$ cat src/rtl/alu_result_buffer.sv
// ---------------------------------------------------------------------------
// alu_result_buffer
//
// Show-ahead FIFO that holds ALU results together with their overflow flag,
// plus a sticky overflow indicator for software to poll and clear.
//
// Optional feature: define ALU_RESULT_BUFFER_OVF_CNT_EN to add a 16-bit
// saturating counter (ovf_cnt) of accepted entries that carried overflow.
//
// Ports:
//   clk          - single clock, all state updates on the rising edge
//   rst          - asynchronous, active-low reset
//   in_valid     - producer has a result this cycle
//   in_result    - signed ALU result (DATA_W bits)
//   in_overflow  - overflow flag belonging to in_result
//   in_ready     - buffer has room (registered occupancy != DEPTH)
//   out_valid    - head entry present (registered occupancy != 0)
//   out_result   - head entry result, 0 when empty
//   out_overflow - head entry overflow flag, 0 when empty
//   out_ready    - consumer takes the head entry this cycle
//   count        - current occupancy, 0..DEPTH
//   sticky_ovf   - set once any accepted entry had overflow
//   ovf_cnt      - (optional) saturating count of accepted overflow entries
//   clr_sticky   - synchronous clear of sticky_ovf (and ovf_cnt)
// ---------------------------------------------------------------------------
module alu_result_buffer #(
  parameter int DEPTH  = 8,
  parameter int DATA_W = 32
) (
  input  logic                     clk,
  input  logic                     rst,
  input  logic                     in_valid,
  input  logic [DATA_W-1:0]        in_result,
  input  logic                     in_overflow,
  output logic                     in_ready,
  output logic                     out_valid,
  output logic [DATA_W-1:0]        out_result,
  output logic                     out_overflow,
  input  logic                     out_ready,
  output logic [$clog2(DEPTH):0]   count,
  output logic                     sticky_ovf,
`ifdef ALU_RESULT_BUFFER_OVF_CNT_EN
  output logic [15:0]              ovf_cnt,
`endif
  input  logic                     clr_sticky
);

  localparam int PTR_W = $clog2(DEPTH);
  localparam logic [PTR_W:0] FULL_COUNT = (PTR_W + 1)'(DEPTH);

  // Each entry stores {result, overflow} so both leave the buffer together.
  logic [DATA_W:0]    mem [DEPTH];
  logic [PTR_W-1:0]   wr_ptr;
  logic [PTR_W-1:0]   rd_ptr;
  logic               push;
  logic               pop;
  logic [DATA_W:0]    head;

  // Handshakes are qualified only by registered occupancy, so a pop on a
  // full cycle never frees a slot for a same-cycle push.
  assign in_ready  = (count != FULL_COUNT);
  assign out_valid = (count != '0);
  assign push      = in_valid & in_ready;
  assign pop       = out_valid & out_ready;

  // Head is read straight from storage; gating with out_valid hides stale
  // contents while empty.
  assign head         = mem[rd_ptr];
  assign out_result   = out_valid ? head[DATA_W:1] : '0;
  assign out_overflow = out_valid & head[0];

  // Storage is not reset; the pointers and count decide what is valid.
  always_ff @(posedge clk) begin
    if (push) begin
      mem[wr_ptr] <= {in_result, in_overflow};
    end
  end

  // DEPTH is a power of two, so natural pointer overflow gives modulo wrap.
  always_ff @(posedge clk or negedge rst) begin
    if (!rst) begin
      wr_ptr <= '0;
      rd_ptr <= '0;
      count  <= '0;
    end else begin
      if (push) begin
        wr_ptr <= wr_ptr + PTR_W'(1);
      end
      if (pop) begin
        rd_ptr <= rd_ptr + PTR_W'(1);
      end
      case ({push, pop})
        2'b10:   count <= count + (PTR_W + 1)'(1);
        2'b01:   count <= count - (PTR_W + 1)'(1);
        default: count <= count;
      endcase
    end
  end

  // A new overflow outranks a clear issued in the same cycle.
  always_ff @(posedge clk or negedge rst) begin
    if (!rst) begin
      sticky_ovf <= 1'b0;
    end else if (push && in_overflow) begin
      sticky_ovf <= 1'b1;
    end else if (clr_sticky) begin
      sticky_ovf <= 1'b0;
    end
  end

`ifdef ALU_RESULT_BUFFER_OVF_CNT_EN
  // Unlike the sticky bit, the counter lets the clear win over an increment.
  always_ff @(posedge clk or negedge rst) begin
    if (!rst) begin
      ovf_cnt <= '0;
    end else if (clr_sticky) begin
      ovf_cnt <= '0;
    end else if (push && in_overflow && (ovf_cnt != 16'hFFFF)) begin
      ovf_cnt <= ovf_cnt + 16'd1;
    end
  end
`endif

endmodule

$ cat config.mk
export PLATFORM = asap7
export DESIGN_NAME = alu_result_buffer
export DESIGN_NICKNAME = d
export VERILOG_FILES = /design/src/rtl/alu_result_buffer.sv
export SDC_FILE = /design/constraint.sdc
export NUM_CORES = 1
export LEC_CHECK = 0
export BUFFER_PORTS_ARGS = -buffer_cell BUFx2_ASAP7_75t_R
export CORE_MARGIN = 1
export CORE_UTILIZATION = 45
export CORNER = WC
export DETAILED_ROUTE_END_ITERATION = 8
export MAX_ROUTING_LAYER = M5
export SYNTH_ARGS = -nofsm -noshare
export SYNTH_HDL_FRONTEND = slang
export SYNTH_SLANG_ARGS = --single-unit
$ cat constraint.sdc
# times in ps, capacitances in fF
create_clock -name clk -period 1424 [get_ports clk]
set_clock_uncertainty 10 [all_clocks]
set_input_delay 142.4 -clock clk [delete_from_list [all_inputs] [get_ports clk]]
set_output_delay 142.4 -clock clk [all_outputs]
set_load 1 [all_outputs]
# Word-level counts from Yosys, hierarchy flattened
# Memories as Yosys holds them, arrays and structs flattened.
# Cells that the tools add are included.
[classes]
addsub = 4
eq_ne = 3
muxes = 6
bitwise = 3
n_reduce_logical = 4
[ops]
columns = ["op", "count"]
rows = [
  ["$mux 32", 1],
  ["$pmux 4 s2", 1],
  ["$add 3x1->3 const B", 2],
  ["$add 4x1->4 const B", 1],
  ["$mux 1", 4],
  ["$ne 4x4->1 const B", 1],
  ["$reduce_bool 2->1", 2],
  ["$reduce_bool 4->1", 1],
  ["$sub 4x1->4 const B", 1],
  ["$and 1x1->1", 3],
  ["$eq 2x1->1 const B", 1],
  ["$eq 2x2->1 const B", 1],
  ["$logic_and 1x1->1", 1],
]
[word_totals]
ff_bits = 11
mem_bits_rw = 264
input_bits = 38
wordCells = 25
memories = 1
[mem_list]
columns = ["name", "words", "width", "read_ports", "rd_ports_with_merged_regs", "write_ports", "line_no", "rtl"]
rows = [
  ["mem", 8, 33, 1, 0, 1, "52", "logic [DATA_W:0] mem [DEPTH];"],
]

# Logic depth before layout (Yosys ltp)
# Gate-level depths: netlist (run 1).
[depth]
depth_word = 4
depth_mapped = 10

# Worst setup path after synthesis (run 1)
# No wires, ideal clock.
[synth_timing]
kind = "reg-to-reg"
startpoint = "reg count[1]"
endpoint = "reg count[2]"
setup_time_ps = 12.9
t_arrival_ps = 483.7
t_required_ps = 1401.1
slack_ps = 917.4
stages_incl_launch_ff = 10
path_buffers = 1
path_cell_list = "DFFASRHQNx1 -> AND3x1 -> NAND2x1 -> BUFx3 -> AND3x1 -> FAx1 -> INVx1 -> AND3x1 -> OA211x2 -> OR3x1"
[synth_between]
elab_chain_len = 4
[synth_rtl]
columns = ["item", "line_no", "rtl"]
rows = [
  ["start: declaration", "40", "output logic [$clog2(DEPTH):0] count,"],
  ["start signal: assignment", "93", "2'b10: count <= count + (PTR_W + 1)'(1);"],
  ["start signal: assignment", "94", "2'b01: count <= count - (PTR_W + 1)'(1);"],
  ["start signal: assignment", "95", "default: count <= count;"],
  ["$ne 4x4->1 / $reduce_bool 4->1 (equally long branches)", "61, 62", ""],
  ["$and 1x1->1 (on tied branches)", "63, 64", ""],
  ["$eq 2x1->1 / $eq 2x2->1 (equally long branches)", "92", "case ({push, pop})"],
  ["$pmux 4 s2 / $reduce_bool 2->1 (equally long branches)", "-", ""],
]
# Parallel ways exist; a longest one is shown, timed or not.
# A chain may end at the register's enable or synchronous reset.

# Worst setup path in the final report (run 1)
[layout_timing]
startpoint = "reg rd_ptr[2]"
endpoint = "out out_result[20]"
[layout_between]
elab_chain_len = 2
[layout_rtl]
columns = ["item", "line_no", "rtl"]
rows = [
  ["start: declaration", "54", "logic [PTR_W-1:0] rd_ptr;"],
  ["start signal: assignment", "90", "rd_ptr <= rd_ptr + PTR_W'(1);"],
  ["$mem_v2 8x33", "-", ""],
  ["$mux 32", "69", "assign out_result = out_valid ? head[DATA_W:1] : '0;"],
  ["end: declaration", "37", "output logic [DATA_W-1:0] out_result,"],
]
# Every way passes these cells.

==> results.toml, run 1 <==
[critical_path]
crit_buf_inv = 3
path_cells = "BUFx2, AND2x2, BUFx2, AOI22x1, AND3x1, BUFx2"
endpoint_kind = "output port"
cp_top_family = "buffers and inverters"
startpoint_type = "flip-flop"
cp_slowest_stage_delay_ps = 157
cp_max_fo = 24
arrival_ps = 806
crit_cells = 6
crit_type = "flip-flop to output port"
r2r_slack_ps = 750
slowest_stage = "AND2x2"
crit_required_ps = 1272
r2r_cells = 5
crit_top_cell = "BUFx2"

[pwr]
power_leakage_nw = 2200
p_clk_share_pct = 13.5
finalPower_w = 0.00107
power.net_switching_w = 0.000371
peakVddDrop_uv = 1380
comb_power_share_pct = 48.5
p_sw_share_pct = 34.6
p_seq_share_pct = 38.0
internal-power_w = 0.000699
cellPowerDensity_nw_per_um2 = 5280

[placement]
gp_congestion = 0.559
port_buffers = 77
dpl.hpwl_um = 2400
place_ws_ps = 614

[sta]
final.setup.worst_slack_ps = 465
maxSlewHeadroom_pct = 16.3
finalSetupTns_ps = 0
post-route-period-util_pct = 67.3
fmax_mhz = 1040
worstMarginPinSlew_ps = 268
maxSlewViolCount = 0
rsz0062_at_grt = "false"
setup_viol = 0
period_needed_ps = 959
timing.final.hold_violations = 0

[floorplan]
die_h_um = 22.7
io-pin-count = 78
rows = 76
design.core.area_um2 = 424
die_w_um = 22.7
initial_core_util_pct = 45.6
die_area_um2 = 517

[routing]
antenna_left = 0
dr_wl_m3_um = 1960
drc_errors = 0
wl_m4_um = 272
wl_m2_um = 1820
vias = 13002
drt-pass1-iter-count = 3
routedWlPerCell_um = 2.35
totalWireLength_um = 4140
vias_per_cell = 7.39
drtIter0Drc = 273

[clock_network]
cts_made_buffers = 36
ctsHtreeMaxLevel = 2
insertion_delay_ps = 139
root_buffer = "BUFx4"
clk_pin_slew_worst_paths_ps = 22
cts_tree = "built"
ctsResizeCount = 0
clk_path_buf_depth = 3
clkSinkCount = 275

[hold_path]
hold_class = "primary input to async pin"

[cells_and_area]
antennaDiodeCount = 0
area_growth_pct = 4.92
fill_cells = 2172
drive_above_1_share_pct = 26.5
fin_nets = 1623

[grt]
grt_start_max_net_pins = 68
grt_use_m2_pct = 24.2
busiest_layer = "M2"
grt_use_total_pct = 12.7
grt_pass1_wl_um = 6400
grt_pass1_vias = 12098
m3_usage_pct = 19.3
grt-ovfl-total = 0
m4_usage_pct = 2.15

[synth]
ys_seq_elements = 275
syn_inst = 1569
syn_area_per_cell_um2 = 0.123
ys_seq_area_share_pct = 41.9
netlist_area_um2 = 194
synth_cell_type_count = 32
yosysWarnings = 1

[outcome]
status = "complete, no violations"

[job]
max_cap_violations = 0
[per-stage QoR]
stage	hold WS [ps]	cell area, µm²	utilization, %	cells
2_1_floorplan	85.9	194	-	1579
3_3_place_gp	87.6	195	45.9	1697
3_5_place_dp	87.6	195	45.9	1697
4_1_cts	11.6	203	47.8	1759
5_1_grt	7.16	203	47.8	1759
6_report	17.9	203	47.8	1759
[power by group through the flow]
| stage | combinational (W) | sequential (W) | clock [W] |
|---|---|---|---|
| 5_1_grt | 0.000551 | 0.000414 | 0.000153 |
| 3_5_place_dp | 0.000522 | 0.000414 | 0 |
| 4_1_cts | 0.000524 | 0.000408 | 0.000146 |
| 3_3_place_gp | 0.000521 | 0.000413 | 0 |
| 2_1_floorplan | 0.000459 | 0.000404 | 0 |
| 6_report | 0.000521 | 0.000407 | 0.000144 |
[flip-flops by register name (all words and copies together) (netlist names)]
register    flops
count           4
sticky_ovf      1
wr_ptr          3
rd_ptr          3
mem           264
[layout make-up]
type | instances | area [µm²] | area share (%)
tap | 152 | 4.43 | 2.18
inverter | 212 | 9.32 | 4.59
clock inverter | 1 | 0.0729 | 0.0359
clock buffer | 60 | 8.18 | 4.03
tie | 11 | 0.481 | 0.237
multi-input combinational | 949 | 91.9 | 45.2
timing repair buffer | 99 | 7.54 | 3.71
sequential | 275 | 81.2 | 40.0
[per-layer routing]
| metal | part of all wire [%] | up-vias |
|---|---|---|
| M3 | 47 | 513 |
| M7 | 0 | - |
| M2 | 44 | 7156 |
| M5 | 2.2 | 0 |
| M1 | - | 5232 |
| M4 | 6.6 | 101 |
| M6 | 0 | 0 |
[synthesized netlist by cell type, drive strengths merged]
cell | count | area share, %
AO32 | 1 | 0.060
TIEHI | 1 | 0.023
AND4 | 1 | 0.053
NOR3 | 1 | 0.083
AOI21 | 66 | 4.0
DFFASRHQN | 11 | 2.2
OR3 | 36 | 1.6
NAND2 | 74 | 3.4
AO21 | 331 | 16
NOR2 | 69 | 3.1
AND3 | 174 | 7.9
OA21 | 2 | 0.11
AND2 | 76 | 3.5
NAND3 | 1 | 0.15
DFFHQN | 264 | 40
INV | 212 | 4.8
XNOR2 | 6 | 0.50
AO31 | 1 | 0.12
OR4 | 1 | 0.053
AOI22 | 33 | 2.5
OA211 | 72 | 4.3
BUF | 132 | 5.8
FA | 1 | 0.11
OAI21 | 3 | 0.18
[cells in the final DEF, fill, tap and decap left out, drive strengths merged, types with 2 or more instances in the layout]
cell / Yosys / routed
AND2: 76 / 76
AND3: 174 / 174
AO21: 331 / 331
AOI21: 66 / 66
AOI22: 33 / 33
BUF: 132 / 159
DFFASRHQN: 11 / 11
DFFHQN: 264 / 264
INV: 212 / 213
NAND2: 74 / 74
NOR2: 69 / 69
OA21: 2 / 2
OA211: 72 / 72
OAI21: 3 / 3
OR3: 36 / 36
TIEHI: 1 / 11
XNOR2: 6 / 6
[final timing paths]
path | start | endpoint
setup / recovery | rd_ptr[2] | out_result[20]
hold / removal | rst | count[0]
setup reg to reg | wr_ptr[2] | mem[0][17]
hold reg to reg | mem[2][12] | mem[2][12]
max in group asynchronous | rst | rd_ptr[2]
min in group clk | clr_sticky | sticky_ovf
[what timing repair did]
item                       in CTS  in global routing
hold buffers                    1                  0
setup endpoints to repair       0                  0
hold endpoints to repair       11                  0
setup buffers                   0                  0
[cells by family after synthesis]
logic type,count (synthesis),share of synthesized area [%]
buffers and inverters,344,10.6
AOI/OAI and AO/OA,509,27.0
DFF,275,41.9
xor gates and xnor gates,6,0.497
other,1,0.0226
adders and majority gates,1,0.105
and+or+nand+nor,433,19.9
Note: power is estimated with default switching activity, not from simulation.
==> inputs of run 2 (changes only) <==
Settings changed: PLACE_DENSITY set to 0.66.
Clock period 1424 ps to 850 ps, I/O delays scaled along.
==> results.toml, run 2 (synthesis gave the netlist of run 1 again) <==
[grt]
grt_use_m2_pct = 23.8
grt_start_max_net_pins = 107
m3_usage_pct = 19.9
grt-ovfl-total = 0
grt_pass1_vias = 12421
busiest_layer = "M2"
m4_usage_pct = 1.63
grt_use_total_pct = 12.7
grt_pass1_wl_um = 6490

[critical_path]
cp_max_fo = 17
r2r_cells = 6
slowest_stage = "DFFASRHQNx1"
r2r_start = "count[0]"
r2r_slack_ps = 234
endpoint_kind = "output port"
crit_type = "flip-flop to output port"
path_cells = "INVx2, AND2x2, BUFx3, AOI22x1, AND3x1, BUFx2"
arrival_ps = 644
r2r-end = "mem[2][22]"
crit_required_ps = 755
startpoint_type = "flip-flop"
cp_slowest_stage_delay_ps = 158
crit_buf_inv = 3
cp_top_family = "buffers and inverters"

[placement]
place_ws_ps = 246
port_buffers = 77
gp_congestion = 0.571
dpl_cell_area_um2 = 195
dpl.hpwl_um = 2400

[clock_network]
cts_hold_buf = 39
cts_tree = "built"
root_buffer = "BUFx4"
postCtsSetupRepairBufs = 0
ctsHtreeMaxLevel = 2
clkSinkCount = 275
ctsResizeCount = 0
insertion_delay_ps = 137
cts_made_buffers = 36
clk_pin_slew_worst_paths_ps = 23
clk_path_buf_depth = 3

[sta]
fmax_mhz = 1350
setup_viol = 0
whs_ps = 10.4
final.setup.worst_slack_ps = 111
maxSlewHeadroom_pct = 13.7
worstMarginPinSlew_ps = 276
finalSetupTns_ps = 0
post-route-period-util_pct = 86.9
timing.final.hold_violations = 0
rsz0062_at_grt = "false"
period_needed_ps = 739
maxSlewViolCount = 0

[pwr]
power_leakage_nw = 2250
peakVddDrop_uv = 3570
finalPower_w = 0.00180
cellPowerDensity_nw_per_um2 = 8740

[cells_and_area]
fill_cells = 2207
drive_above_1_share_pct = 28.2
largest_reg_flops = 264
top_regs = "mem x264, count x4"
finalInstanceArea_um2 = 206
top_register = "mem"
mostFrequentLayoutCells = "DFFHQNx1 (264), AO21x1 (228), INVx1 (210), AND3x1 (174), BUFx2 (140)"
fin_nets = 1665
antennaDiodeCount = 0
area_growth_pct = 6.47
mostFrequentLayoutCell = "DFFHQNx1"

[floorplan]
design.core.area_um2 = 424
die_area_um2 = 517
initial_core_util_pct = 45.6
die_w_um = 22.7
die_h_um = 22.7
io-pin-count = 78
rows = 76

[routing]
drc_errors = 0
drtIter0Drc = 286
vias_per_cell = 7.45
routedWlPerCell_um = 2.31
vias = 13384
antenna_left = 0
drt-pass1-iter-count = 4
totalWireLength_um = 4150

[job]
max_cap_violations = 0

[hold_path]
whs_endpoint = "mem[6][3]"
hold_start = "in_result[2]"
hold_path_depth = 3
hold_class = "primary input to flip-flop"

[outcome]
status = "complete, no violations"
## run 2: power by group
part / total [W] / internal, W / switching [W]
sequential: 0.000681 / 0.000578 / 0.000102
combinational: 0.000879 / 0.000462 / 0.000416
clock: 0.000242 / 0.000137 / 0.000105
## run 2: worst max-delay path by stage
stage | start | end | slack, ps | depth (start not counted)
6_report | rd_ptr[1] | out_result[11] | 111 | 6
5_1_grt | rd_ptr[1] | out_result[11] | 74 | 6
4_1_cts | rd_ptr[1] | out_result[11] | 101 | 6
3_5_place_dp | count[0] | mem[2][24] | 246 | 6
3_3_place_gp | count[0] | mem[2][24] | 253 | 6
2_1_floorplan | count[1] | count[2] | 343 | 9
## run 2: cell type report
class,count,area (µm²),area share [%]
sequential,275,81.2,39.4
tie,11,0.481,0.234
clock buffer,56,8.12,3.94
timing repair buffer,141,10.7,5.18
multi-input combinational,949,91.9,44.6
inverter,212,9.32,4.52
tap,152,4.43,2.15
## run 2: through the flow
stage,std cells,utilization (%)
finish,1796,48.5
global route,1796,48.5
CTS,1796,48.5
detailed placement,1701,46.0
global placement,1701,46.0
floorplan,1579,-
## run 2: per-layer routing
metal,up-vias,routed length (µm)
M1,5311,-
M2,7369,1740
M6,0,0
M4,97,296
M7,-,0
M5,0,99
M3,607,2010
## run 2: worst reg2reg max path: stages, from the launching register on
cell         delay (ps)
DFFASRHQNx1         143
NAND3x2              56
OA211x2             115
BUFx5               112
NAND2x1              32
BUFx2                70
AO21x2               67
==> inputs of run 3 (changes only) <==
Settings changed: ABC_CLOCK_PERIOD_IN_PS set to 850, CORE_UTILIZATION 45 to 35, PLACE_DENSITY 0.66 to 0.61.
==> results.toml, run 3 (synthesis gave the netlist of run 1 again) <==
[grt]
m4_usage_pct = 1.47
grt_pass1_vias = 12006
busiest_layer = "M2"
grt_use_total_pct = 10.3
m3_usage_pct = 16.1
grt-ovfl-total = 0
grt_use_m2_pct = 19.3
grt_pass1_wl_um = 6590
grt_start_max_net_pins = 80

[job]
max_cap_violations = 0

[routing]
antenna_left = 0
drc_errors = 0
routedWlPerCell_um = 2.45
drtIter0Drc = 361
vias = 13239
totalWireLength_um = 4320
drt-pass1-iter-count = 4
vias_per_cell = 7.50

[sta]
fmax_mhz = 1400
worstMarginPinSlew_ps = 259
setup_viol = 0
maxSlewViolCount = 0
maxSlewHeadroom_pct = 19.1
rsz0062_at_grt = "false"
post-route-period-util_pct = 84.3
period_needed_ps = 717
timing.final.hold_violations = 0
finalSetupTns_ps = 0

[critical_path]
cp_max_fo = 29
r2r_cells = 5
startpoint_type = "flip-flop"
arrival_ps = 622
crit_required_ps = 755
crit_type = "flip-flop to output port"
endpoint_kind = "output port"

[clock_network]
insertion_delay_ps = 121
clk_pin_slew_worst_paths_ps = 24
root_buffer = "BUFx8"
ctsResizeCount = 0
clkSinkCount = 275
cts_made_buffers = 17
clk_path_buf_depth = 3
ctsHtreeMaxLevel = 1
cts_tree = "built"

[pwr]
finalPower_w = 0.00181
p_sw_share_pct = 34.9
cellPowerDensity_nw_per_um2 = 8860
peakVddDrop_uv = 2560
p_clk_share_pct = 13.5
p_seq_share_pct = 37.5
power_leakage_nw = 2230
power.net_switching_w = 0.000630
comb_power_share_pct = 49.0
internal-power_w = 0.00117

[floorplan]
io-pin-count = 78
rows = 86
die_h_um = 25.5
die_area_um2 = 651
die_w_um = 25.5
initial_core_util_pct = 35.6
design.core.area_um2 = 544

[outcome]
status = "complete, no violations"

[cells_and_area]
area_growth_pct = 5.45
drive_above_1_share_pct = 25.9
top_regs = "mem x264, count x4"
fill_cells = 2600
top_register = "mem"
antennaDiodeCount = 0
largest_reg_flops = 264
fin_nets = 1623
mostFrequentLayoutCells = "DFFHQNx1 (264), AO21x1 (228), INVx1 (210), AND3x1 (174), BUFx2 (107)"
mostFrequentLayoutCell = "DFFHQNx1"

[placement]
dpl.hpwl_um = 2550
gp_congestion = 0.580
port_buffers = 77

[hold_path]
hold_class = "primary input to flip-flop"
hold_path_depth = 2
-- run 3: cell types whose count changed in the layout (fill, tap and decap cells not counted), sizes merged --
| cell | previous run | this run |
|---|---|---|
| INV | 212 | 215 |
| BUF | 197 | 143 |
-- run 3: stage by stage --
| step | hold WS [ps] | setup WS, ps | instances | instance area, µm² | util (%) |
|---|---|---|---|---|---|
| 2_1_floorplan | 46.8 | 343 | 1579 | 194 | - |
| 3_3_place_gp | 88.0 | 251 | 1723 | 196 | 36.0 |
| 3_5_place_dp | 87.5 | 237 | 1723 | 196 | 36.0 |
| 4_1_cts | 0.0472 | 128 | 1762 | 204 | 37.5 |
| 5_1_grt | 0.234 | 106 | 1765 | 204 | 37.5 |
| 6_report | 4.86 | 133 | 1765 | 204 | 37.5 |
-- run 3: what timing repair did --
item                                   4_1_cts  5_1_grt
hold buffers                                11        3
setup buffers                                0        0
endpoints found under the hold margin       29        7
-- run 3: power groups by stage --
stage | clock, W | combinational (W) | sequential, W
floorplan | 0 | 0.000768 | 0.000675
global placement | 0 | 0.000882 | 0.000687
detailed placement | 0 | 0.000887 | 0.000689
CTS | 0.000247 | 0.000891 | 0.000678
global route | 0.000255 | 0.000936 | 0.000688
finish | 0.000244 | 0.000885 | 0.000678
-- run 3: area by class of cell --
cell class	count	area, µm²	area share, %
multi-input cells	949	91.9	45.0
flip-flops and latches	275	81.2	39.8
inverters	212	9.32	4.57
repair buffers	118	8.98	4.40
clock buffers	25	6.95	3.41
well taps	172	5.02	2.46
tie cells	11	0.481	0.236
clock inverters	3	0.292	0.143
-- run 3: worst paths after layout --
path | endpoint | slack (ps) | startpoint
setup reg to reg | mem[3][26] | 232 | count[0]
setup / recovery | out_result[19] | 133 | count[0]
hold / removal | mem[7][9] | 5 | in_result[8]
hold reg to reg | mem[2][3] | 88 | mem[2][3]
min in group asynchronous | sticky_ovf | 27 | rst
max in group asynchronous | rd_ptr[2] | 767 | rst
-- run 3: critical path, stage by stage (launching register included) --
cell         delay [ps]
DFFASRHQNx1         142
AND3x1               61
NAND2x1              77
BUFx3               107
AND3x1               67
BUFx2                33
-- run 3: layer usage --
metal,vias to the layer above,routed length [µm]
M1,5218,-
M3,630,2080
M2,7320,1820
M5,0,95
M4,71,316
M6,0,0
M7,-,0
